## src/rtl/stopwatch_core.sv

```systemverilog
// BCD MM:SS stopwatch core with run, hold and adjust modes driven by edge-detected divider levels.
// Optional clear button when STOPWATCH_CLR_EN is defined.
module stopwatch_core (
    input  logic       clk,
    input  logic       rst,
    input  logic       countclk,
    input  logic       adjclk,
    input  logic       blinkclk,
    input  logic       pause,
    input  logic       adj,
    input  logic       sel,
`ifdef STOPWATCH_CLR_EN
    input  logic       clr,
`endif
    output logic [3:0] min_tens,
    output logic [3:0] min_ones,
    output logic [3:0] sec_tens,
    output logic [3:0] sec_ones,
    output logic       blank_min,
    output logic       blank_sec,
    output logic       paused
);

    typedef enum logic [1:0] {MODE_RUN, MODE_HOLD, MODE_ADJUST} mode_t;

    mode_t      mode;
    logic       count_q, adjclk_q, pause_q, blink_q;
    logic       count_tick, adj_tick, pause_tick;
    logic [7:0] min_q, sec_q, min_n, sec_n;
    logic [7:0] min_inc, sec_inc;
    logic       sec_wrap;

`ifdef STOPWATCH_CLR_EN
    logic clr_q;
    logic clr_tick;
    assign clr_tick = clr & ~clr_q;
`endif

    assign count_tick = countclk & ~count_q;
    assign adj_tick   = adjclk & ~adjclk_q;
    assign pause_tick = pause & ~pause_q;

    // Two-digit BCD increment over 00..59; 59 wraps to 00.
    function automatic logic [7:0] inc_field(input logic [7:0] f);
        if (f[3:0] != 4'd9)
            return {f[7:4], f[3:0] + 4'd1};
        else if (f[7:4] != 4'd5)
            return {f[7:4] + 4'd1, 4'd0};
        else
            return 8'h00;
    endfunction

    assign min_inc  = inc_field(min_q);
    assign sec_inc  = inc_field(sec_q);
    assign sec_wrap = (sec_q == 8'h59);

    always_comb begin
        // NOTE: every output of this block gets a default first so no path leaves it unassigned (no latch).
        mode      = adj ? MODE_ADJUST : (paused ? MODE_HOLD : MODE_RUN);
        min_n     = min_q;
        sec_n     = sec_q;
        blank_min = 1'b0;
        blank_sec = 1'b0;

        case (mode)
            MODE_ADJUST: begin
                if (adj_tick) begin
                    if (sel) sec_n = sec_inc;
                    else     min_n = min_inc;
                end
                blank_min = ~sel & blink_q;
                blank_sec =  sel & blink_q;
            end
            MODE_RUN: begin
                if (count_tick) begin
                    sec_n = sec_inc;
                    if (sec_wrap) min_n = min_inc;
                end
            end
            default: ;
        endcase

`ifdef STOPWATCH_CLR_EN
        if (clr_tick) begin
            min_n = 8'h00;
            sec_n = 8'h00;
        end
`endif
    end

    // NOTE: sequential state uses non-blocking assignments so all registers update from pre-edge values.
    always_ff @(posedge clk) begin
        if (rst) begin
            // Previous samples load the live inputs so a level already high does not tick.
            count_q  <= countclk;
            adjclk_q <= adjclk;
            pause_q  <= pause;
            blink_q  <= 1'b0;
            min_q    <= 8'h00;
            sec_q    <= 8'h00;
            paused   <= 1'b0;
        end else begin
            count_q  <= countclk;
            adjclk_q <= adjclk;
            pause_q  <= pause;
            blink_q  <= blinkclk;
            min_q    <= min_n;
            sec_q    <= sec_n;
            if (pause_tick) paused <= ~paused;
        end
    end

`ifdef STOPWATCH_CLR_EN
    always_ff @(posedge clk) begin
        clr_q <= clr;
    end
`endif

    assign min_tens = min_q[7:4];
    assign min_ones = min_q[3:0];
    assign sec_tens = sec_q[7:4];
    assign sec_ones = sec_q[3:0];

endmodule

```

## config.mk

```make
export PLATFORM = ihp-sg13g2
export DESIGN_NAME = stopwatch_core
export DESIGN_NICKNAME = d
export VERILOG_FILES = /design/src/rtl/stopwatch_core.sv
export SDC_FILE = /design/constraint.sdc
export NUM_CORES = 1
export LEC_CHECK = 0
export ABC_AREA = 0
export BUFFER_PORTS_ARGS = -buffer_cell sg13g2_buf_2
export CAP_MARGIN = 20
export CORE_AREA = 18 18 81 84
export DETAILED_ROUTE_END_ITERATION = 8
export DIE_AREA = 0 0 99 102
export HOLD_SLACK_MARGIN = 0.05
export PLACE_DENSITY = 0.84
export SETUP_SLACK_MARGIN = 0.3
export SLEW_MARGIN = 5
export SYNTH_ARGS = -nofsm -noshare
export SYNTH_HDL_FRONTEND = slang
export SYNTH_SLANG_ARGS = --single-unit
```

## constraint.sdc

```tcl
create_clock -name clk -period 1.8 [get_ports clk]
set_input_delay 0.36 -clock clk [delete_from_list [all_inputs] [get_ports clk]]
set_output_delay 0.36 -clock clk [all_outputs]
set_load 0.005 [all_outputs]
```

==> impl_metrics.csv, run 1 <==
group,metric,value,unit
status,status,"finished clean",
run,cap_viol_max_count,0,
clocking,numCtsBuffers,5,
setup_path,critPathCaptureType,"flip-flop",
clocking,clock-sinks,21,
routing,avgRoutedWirePerCell,19.41,um
clocking,clk_pin_slew,0.07,ns
setup_path,worstSetupPathType,"reg -> reg",
power,pwr-share-clk,0.199,
setup_path,r2r_setup_slack,0.47,ns
floorplanning,start_util,0.4991,
place,detailed_place_hpwl,2.758,mm
cells_and_area,fin_nets,186,
setup_path,r2r-end,"min_q[7]",
setup_path,reg2reg_from,"sec_q[6]",
clocking,post_cts_resized,0,
setup_path,rr_worst_depth,5,
logic_synthesis,syn_area,2001,um^2
routing,drc,0,
floorplanning,core,4010,um^2
logic_synthesis,synth_top_area_frac,0.5141,
floorplanning,nWellTaps,0,
routing,drtIter0Drc,113,
clocking,cts-root-buf,"buf_2",
power,p_per_area,341.5,nW/um^2
place,dp.cells,170,
hold_path,hold_end,"pause_q",
logic_synthesis,synth.ff_latch_count,21,
floorplanning,die_area,10100,um^2
logic_synthesis,synth_xor_area_frac,0.02176,
clocking,cts-htree-levels,2,
clocking,cts_tree,"done",
sta,rsz0062_at_grt,"no",
grt,grt_first_pass_wirelength,5.904,mm
logic_synthesis,synth_comb_area_leader,"simple AND/OR/NAND/NOR gates",
logic_synthesis,synthDistinctLibCells,25,
hold_path,hp-start,"pause",
clocking,clk_latency,0.19,ns
power,switchingPower,129.4,uW
power,swShare,0.1546,
sta,max_freq,752.4,MHz
logic_synthesis,synth_mux_area_frac,0.03627,
floorplanning,ios,27,
routing,postRouteAntennaNets,0,
power,comb_power_share,0.041,
grt,grt_max_degree,9,
place,gp_congestion,0.5509,
logic_synthesis,synth_compound_area_frac,0.1432,
grt,globalRouteTotalUtil,0.05423,
sta,setup_tns,0,ns
clocking,holdBufCountCts,0,
logic_synthesis,yosysWarningCount,1,
setup_path,cp_data_required_time,1.88,ns
logic_synthesis,ys_seq_area_frac,0.5141,
power,power_frac_seq,0.760,
cells_and_area,insertedDiodeCount,0,
routing,vias_per_cell,5.374,
setup_path,worstSetupStartpointType,"flip-flop",
setup_path,critical_path_arrival,1.41,ns
power,p_int,707.7,uW
sta,drv_slew,0,
logic_synthesis,synthesis.instances,124,
power,max-vdd-ir-drop,0.002140,V
cells_and_area,layout-drive-gt1-share,0.1955,
setup_path,crit_path_max_fanout,6,
sta,clock_skew,0.004136,ns
logic_synthesis,synthSimpleGateAreaFrac,0.2285,
cells_and_area,area_growth,22.48,%
floorplanning,rows,17,
floorplanning,die_h,102,um
sta,setup_viol,0,
place,port_buffers,26,
grt,antenna_found_initial,0,
cells_and_area,layoutNonFillerInstCount,179,
routing,dr_total_vias,962,
grt,grt_overflow,0,
grt,grt_pass1_vias,963,
hold_path,hold_path_class,"in -> reg",
cells_and_area,fill_cells,225,
sta,fin_crit,1.329,ns
logic_synthesis,synth_largest_area_cell,"dfrbpq_1",
logic_synthesis,yosys-top-cells-count,"21 x dfrbpq_1, 15 x inv_1, 14 x a21oi_1",
floorplanning,fp.dieW,99,um
power,leakage,104.1,nW
logic_synthesis,syn_area_per_cell,16.14,um^2
logic_synthesis,ys.flop_type,"dfrbpq_1",
sta,fanout_violations,0,
sta,tightest_slew,0.3785,ns
clocking,clk_path_buf_depth,2,
routing,drt-total-wl,3.475,mm
sta,period_share,0.7384,
sta,maxSlewHeadroom,0.8490,
hold_path,hold-path-cell-count,1,
logic_synthesis,synthTopCellsByArea,"dfrbpq_1 51%, a21oi_1 6.3%, inv_1 4.1%",
sta,hold_viol_final,0,
logic_synthesis,yosysMostFrequentCell,"dfrbpq_1",
sta,hold_ws,0.2504,ns
routing,first_pass_iters,4,
registers in the layout (all words and copies together), names as in the netlist:
name	cells
sec_q	8
blink_q	1
adjclk_q	1
pause_q	1
min_q	8
count_q	1
paused	1
cell families (layout without fill, tap and decap cells):
kind of cell / Yosys count / in the layout
xor+xnor: 3 / 3
flops: 21 / 21
simple gates: 49 / 49
compound gates: 28 / 28
other cells: 1 / 21
mux: 4 / 4
buf+inv: 18 / 53
worst max-delay path: stages (launching register included):
cell      delay, ns
dfrbpq_1       0.25
nor2b_1        0.15
nand3b_1       0.18
a221oi_1       0.38
a21o_1         0.20
a21oi_1        0.06
cell type report:
cell class / count / area [um^2] / share of cell area
flip-flops and latches: 21 / 1029 / 0.4197
multi-input cells: 84 / 860.0 / 0.3509
repair buffers: 30 / 266.7 / 0.1088
tie cells: 21 / 152.4 / 0.06218
inverters: 15 / 81.65 / 0.03331
clock buffers: 5 / 45.36 / 0.01850
clock inverters: 3 / 16.33 / 0.006662
cell usage in the layout (no fill, tap or decap), drive strengths merged, types with 7 or more instances in the layout:
| master | count |
|---|---|
| a21oi | 14 |
| nand2 | 7 |
| nand3 | 7 |
| nor2 | 10 |
| inv | 18 |
| tiehi | 21 |
| dfrbpq | 21 |
| buf | 35 |
| nor2b | 7 |
stage by stage:
step / setup slack, ns / instance area (um^2) / power [mW] / utilization
after floorplan: 0.5830 / 2146 / 0.6675 / -
after global placement: 0.3233 / 2380 / 0.6811 / 0.5937
after detailed placement: 0.2563 / 2380 / 0.6825 / 0.5937
after CTS: 0.3743 / 2442 / 0.8434 / 0.6091
after global routing: 0.3155 / 2451 / 0.8719 / 0.6113
final: 0.4708 / 2451 / 0.8372 / 0.6113
per-layer routing:
layer	routed length [um]	vias to the layer above	share of wire	track usage
Metal5	0	-	0	0
Metal4	61	0	0.018	0
Metal3	1470	18	0.42	0.07952
Metal2	1944	417	0.56	0.1439
Metal1	-	527	-	-
worst max path at each step:
stage / start / end / slack, ns
2_1_floorplan: countclk / min_q[3] / 0.58
3_3_place_gp: countclk / min_q[3] / 0.32
3_5_place_dp: sel / min_q[3] / 0.26
4_1_cts: sec_q[6] / min_q[3] / 0.37
5_1_grt: sec_q[6] / min_q[7] / 0.32
6_report: sec_q[6] / min_q[7] / 0.47
power groups by stage:
stage          sequential [mW]  clock, mW  combinational, mW
2_1_floorplan            0.648          0             0.0197
3_3_place_gp             0.649          0             0.0326
3_5_place_dp             0.649          0             0.0338
4_1_cts                  0.636      0.174             0.0339
5_1_grt                  0.634      0.198             0.0393
6_report                 0.636      0.166             0.0344
what timing repair did:
| item | in CTS | in global routing |
|---|---|---|
| setup buffers | 0 | 1 |
| hold endpoints to repair | 0 | 0 |
| setup endpoints to repair | 0 | 3 |
Power figures use the tool's default switching activity.
==> run 2: changes to the inputs <==
--- a/config.mk
+++ b/config.mk
@@ -8,11 +8,10 @@
 export ABC_AREA = 0
 export BUFFER_PORTS_ARGS = -buffer_cell sg13g2_buf_2
 export CAP_MARGIN = 20
-export CORE_AREA = 18 18 81 84
+export CORE_UTILIZATION = 48
 export DETAILED_ROUTE_END_ITERATION = 8
-export DIE_AREA = 0 0 99 102
 export HOLD_SLACK_MARGIN = 0.05
-export PLACE_DENSITY = 0.84
+export PLACE_DENSITY = 0.83
 export SETUP_SLACK_MARGIN = 0.3
 export SLEW_MARGIN = 5
 export SYNTH_ARGS = -nofsm -noshare
==> constraint.sdc (replaced) <==
create_clock -name clk -period 1.08 [get_ports clk]
set_input_delay 0.216 -clock clk [delete_from_list [all_inputs] [get_ports clk]]
set_output_delay 0.216 -clock clk [all_outputs]
set_load 0.005 [all_outputs]
==> run 2 against run 1 <==
Net effect: the flow now finishes with violations (negative setup slack); design area is 27% higher; fmax is 6.4% higher; combinational power is 140% higher; clock skew is 0.00097 ns higher; via count is 28% higher; non-clock buffer count is 51 higher.
==> impl_metrics.csv, run 2 (same netlist as run 1, synthesis figures left out) <==
group,metric,value,unit
floorplanning,nWellTaps,0,
floorplanning,start_util,0.5183,
routing,avgRoutedWirePerCell,21.05,um
grt,use_metal2,0.1955,
sta,clock_skew,0.005103,ns
power,comb_power_share,0.058,
cells_and_area,mostFrequentLayoutCells,"38 x buf_2, 35 x buf_1, 21 x tiehi, 17 x inv_1",
power,swShare,0.1580,
cells_and_area,layout-drive-gt1-share,0.3348,
power,power,1.421,mW
grt,grt_pass1_vias,1203,
clocking,clk_latency,0.20,ns
setup_path,crit_path_max_fanout,6,
sta,setup_viol,10,
cells_and_area,fill_cells,159,
run,cap_viol_max_count,0,
sta,maxSlewHeadroom,0.9269,
setup_path,cp_data_required_time,1.16,ns
sta,tightest_slew,0.1833,ns
cells_and_area,layout_commonest_cell,"buf_2",
routing,vias_per_cell,5.374,
clocking,cts-htree-levels,2,
clocking,numCtsBuffers,5,
place,detailed_place_hpwl,3.017,mm
cells_and_area,layoutNonFillerInstCount,230,
power,pwr-share-clk,0.194,
power,max-vdd-ir-drop,0.003912,V
setup_path,critPathCaptureType,"flip-flop",
setup_path,worstSetupPathType,"reg -> reg",
cells_and_area,regArea,1051,um^2
power,switchingPower,224.5,uW
grt,grt_max_degree,9,
cells_and_area,largestRegisters,"min_q: 8 flops, sec_q: 8 flops",
cells_and_area,area_growth,55.12,%
power,power_frac_seq,0.747,
setup_path,r2r_setup_slack,-0.17,ns
hold_path,hold_path_class,"in -> reg",
sta,hold_viol_final,0,
routing,dr_total_vias,1236,
status,status,"finished with violations",
grt,grt_use_metal3,0.08394,
grt,grt_first_pass_wirelength,7.099,mm
routing,drtIter0Drc,79,
cells_and_area,multi_input_area,905.4,um^2
sta,rsz0062_at_grt,"yes",
routing,postRouteAntennaNets,0,
floorplanning,die_area,9914,um^2
setup_path,worstSetupStartpointType,"flip-flop",
sta,max_freq,800.5,MHz
sta,fin_crit,1.249,ns
grt,antenna_found_initial,0,
floorplanning,die_h,99.57,um
power,p_per_area,457.8,nW/um^2
place,gp_congestion,0.5203,
clocking,clk_path_buf_depth,2,
power,p_int,1.197,mW
cells_and_area,insertedDiodeCount,0,
sta,drv_slew,0,
floorplanning,ios,27,
grt,globalRoute.busiestLayer,"Metal2",
routing,first_pass_iters,4,
setup_path,critical_path_arrival,1.33,ns
sta,hold_ws,0.09768,ns
floorplanning,rows,16,
clocking,cts-root-buf,"buf_2",
sta,fanout_violations,0,
status,violations,"negative setup slack",
sta,final.setup.worst_slack,-0.1692,ns
grt,grt_util_metal4,0.006061,
clocking,clk_pin_slew,0.07,ns
cells_and_area,fin_nets,237,
place,port_buffers,26,
floorplanning,core,3861,um^2
grt,globalRouteTotalUtil,0.06761,
place,dp.cells,196,
routing,drc,0,
floorplanning,fp.dieW,99.57,um
clocking,clock-sinks,21,
power,leakage,70.95,nW
clocking,cts_tree,"done",
routing,drt-total-wl,4.841,mm
grt,grt_overflow,0,
sta,period_share,1.157,
==> run 2: cell types whose count changed in the layout (fill, tap and decap cells not counted), moves of 3 or more <==
cell      delta
buf_1       +32
buf_8       +12
dfrbpq_1    -12
dfrbpq_2    +12
buf_2        +6
nand2_1      -5
nand2_2      +5
a21oi_1      -3
a21oi_2      +3
==> run 2: what timing repair did <==
item / CTS / global route
hold buffers: 0 / 0
gates resized for setup: 26 / 21
setup buffers: 17 / 9
pin swaps: 20 / 12
endpoints found under the setup margin: 27 / 33
==> run 2: routing by layer <==
| metal | part of all wire | wire length, um | vias up |
|---|---|---|---|
| Metal1 | - | - | 633 |
| Metal2 | 0.56 | 2689 | 530 |
| Metal3 | 0.34 | 1668 | 69 |
| Metal4 | 0.099 | 480 | 4 |
| Metal5 | 0.00062 | 3 | - |
==> run 2: path summary, 6_finish.rpt <==
kind | startpoint | end | cells after the start
min | pause | pause_q | 1
min reg2reg | pause_q | paused | 3
max reg2reg | sec_q[3] | min_q[3] | 7
max | sec_q[3] | min_q[3] | 7
==> run 2: area by class of cell <==
type / count / share of cell area
Clock buffer: 5 / 0.01461
Clock inverter: 3 / 0.005260
Inverter: 15 / 0.02688
Multi-Input combinational cell: 84 / 0.2916
Sequential cell: 21 / 0.3384
Tie cell: 21 / 0.04909
Timing Repair Buffer: 81 / 0.2741
==> run 2: critical path, cell delays in order, from the launching register on <==
cell,delay (ns)
dfrbpq_2,0.20
and2_1,0.10
nand4_1,0.17
buf_1,0.11
a221oi_1,0.16
buf_2,0.16
mux2_1,0.17
a21oi_1,0.06
==> run 2: power by group through the flow <==
stage / registers (mW) / clock network [mW] / logic [mW]
CTS: 1.06 / 0.277 / 0.0749
floorplan: 1.08 / 0 / 0.0337
detailed placement: 1.08 / 0 / 0.0692
finish: 1.06 / 0.276 / 0.0829
global placement: 1.08 / 0 / 0.0668
global route: 1.06 / 0.310 / 0.0926
==> run 2: per-stage QoR <==
step | utilization | worst slack [ns] | instance area [um^2] | TNS (ns)
after detailed placement | 0.6725 | -0.1716 | 2596 | -0.8318
after global placement | 0.6725 | -0.1033 | 2596 | -0.5148
after floorplan | - | -0.001322 | 2163 | -0.001322
after global routing | 0.8040 | -0.2763 | 3104 | -2.239
after CTS | 0.7589 | -0.05502 | 2930 | -0.1311
final | 0.8040 | -0.1692 | 3104 | -1.134
==> run 3: changes to the inputs <==
--- a/config.mk
+++ b/config.mk
@@ -10,6 +10,7 @@
 export CAP_MARGIN = 20
 export CORE_UTILIZATION = 48
 export DETAILED_ROUTE_END_ITERATION = 8
+export GPL_TIMING_DRIVEN = 0
 export HOLD_SLACK_MARGIN = 0.05
 export PLACE_DENSITY = 0.83
 export SETUP_SLACK_MARGIN = 0.3
==> run 3 against run 2 <==
Net effect: the run still ends with negative setup slack unresolved; design area down 10%; non-clock buffer count decreased by 19; sequential share of layout area is 3.7 points higher; first-iteration DRC count increased by 53%; clock skew decreased by 0.0013 ns; global-route usage is 0.38 points lower; worst setup slack improved by 0.052 ns; total power is 0.13% lower; cell count fell by 8.3%; largest cell class unchanged; largest power group unchanged; highest routed layer unchanged.
==> impl_metrics.csv, run 3 (same netlist as run 1, synthesis figures left out) <==
group,metric,value,unit
cells_and_area,area_growth,39.53,%
sta,period_share,1.108,
setup_path,critPathSlowestCell,"dfrbpq_2",
setup_path,worstSetupStartpointType,"flip-flop",
sta,clock_skew,0.003834,ns
setup_path,cp_slowest_stage_delay,0.22,ns
routing,avgRoutedWirePerCell,22.33,um
power,p_per_area,508.3,nW/um^2
grt,grt_first_pass_wirelength,6.624,mm
setup_path,worstSetupPathType,"reg -> reg",
clocking,cts-root-buf,"buf_2",
grt,grt_pass1_vias,1047,
power,power,1.419,mW
grt,grt_overflow,0,
sta,fanout_violations,0,
sta,hold_ws,0.1040,ns
grt,grt_max_degree,9,
cells_and_area,largestRegisters,"min_q: 8 flops, sec_q: 8 flops",
setup_path,crit_family,"compound AO/OA/AOI/OAI gates",
sta,tightest_slew,0.1810,ns
grt,antenna_found_initial,0,
clocking,holdBufCountCts,0,
routing,dr_total_vias,1205,
grt,globalRouteTotalUtil,0.06378,
cells_and_area,insertedDiodeCount,0,
clocking,clk_latency,0.20,ns
routing,first_pass_iters,4,
setup_path,path_cells,"nor2_2 > nand4_1 > buf_2 > a221oi_1 > buf_2 > a21o_1 > a21oi_1",
floorplanning,fp.dieW,99.57,um
sta,setup_tns,-0.8078,ns
cells_and_area,layoutNonFillerInstCount,211,
cells_and_area,fin_nets,218,
place,gp_congestion,0.5166,
cells_and_area,final_area,2792,um^2
clocking,clk_pin_slew,0.07,ns
place,port_buffers,25,
floorplanning,die_area,9914,um^2
routing,vias_per_cell,5.711,
sta,max_freq,835.4,MHz
routing,drc,0,
place,detailed_place_hpwl,2.959,mm
status,status,"finished with violations",
floorplanning,die_h,99.57,um
floorplanning,rows,16,
sta,rsz0062_at_grt,"yes",
floorplanning,nWellTaps,0,
setup_path,crit_path_max_fanout,6,
place,dp.cells,172,
clocking,cts_tree,"done",
sta,setup_viol,11,
cells_and_area,mostFrequentLayoutCells,"37 x buf_2, 27 x buf_1, 21 x tiehi, 16 x inv_1, 12 x a21oi_1",
clocking,numCtsBuffers,5,
clocking,clock-sinks,21,
floorplanning,core,3861,um^2
sta,hold_viol_final,0,
status,violations,"negative setup slack",
floorplanning,start_util,0.5183,
cells_and_area,layout-drive-gt1-share,0.2986,
run,cap_viol_max_count,0,
setup_path,critPathCaptureType,"flip-flop",
routing,drtIter0Drc,121,
power,max-vdd-ir-drop,0.009578,V
power,leakage,79.60,nW
sta,maxSlewHeadroom,0.9278,
setup_path,cp_data_required_time,1.16,ns
place,postPlaceCellArea,2411,um^2
setup_path,critical_path_arrival,1.28,ns
clocking,clk_path_buf_depth,2,
setup_path,critical_path.most_common_cell,"buf_2",
sta,fin_crit,1.197,ns
sta,final.setup.worst_slack,-0.1171,ns
setup_path,worst-path-buf-inv,2,
floorplanning,ios,27,
hold_path,hold_path_class,"in -> reg",
routing,postRouteAntennaNets,0,
sta,drv_slew,0,
routing,drt-total-wl,4.712,mm
clocking,cts-htree-levels,2,
cells_and_area,layout_commonest_cell,"buf_2",
run 3: worst paths after layout:
check / startpoint / slack [ns] / to / depth (start not counted)
min reg2reg: min_q[5] / 0.34 / min_q[5] / 2
max: sec_q[1] / -0.12 / min_q[6] / 7
min: countclk / 0.10 / count_q / 1
max reg2reg: sec_q[1] / -0.12 / min_q[6] / 7
run 3: worst reg2reg max path, stage by stage (launching register included):
cell and delay (ns):
dfrbpq_2 0.22, nor2_2 0.07, nand4_1 0.19, buf_2 0.13
a221oi_1 0.13, buf_2 0.14, a21o_1 0.12, a21oi_1 0.07
run 3: final cells by class:
class | count | area [um^2]
Sequential cell | 21 | 1049
Buffer | 3 | 23.59
Clock buffer | 5 | 45.36
Timing Repair Buffer | 59 | 533.4
Tie cell | 21 | 152.4
Clock inverter | 3 | 16.33
Fill cell | 197 | 1069
Inverter | 15 | 85.28
Multi-Input combinational cell | 84 | 887.2
run 3: metal layers:
metal	vias up	routed length (um)	GRT usage
Metal3	79	1739	0.08775
Metal4	2	641	0.0005051
Metal2	531	2329	0.1783
Metal1	593	-	-
Metal5	-	2	0
run 3: stage by stage:
step	setup slack, ns	utilization
after global routing	-0.2042	0.7232
after global placement	-0.2073	0.6189
after CTS	-0.06125	0.6847
after floorplan	-0.001322	-
final	-0.1171	0.7232
after detailed placement	-0.2702	0.6245
run 3: what timing repair did:
item	4_1_cts	5_1_grt
gates resized for setup	11	16
endpoints found under the setup margin	24	30
pin swaps	14	6
setup buffers	17	14
run 3: where the power goes:
part / internal [mW] / total (mW) / switching (mW)
sequential: 1.06 / 1.06 / 0.00571
clock: 0.101 / 0.279 / 0.178
combinational: 0.0332 / 0.0766 / 0.0434
total: 1.19 / 1.42 / 0.227
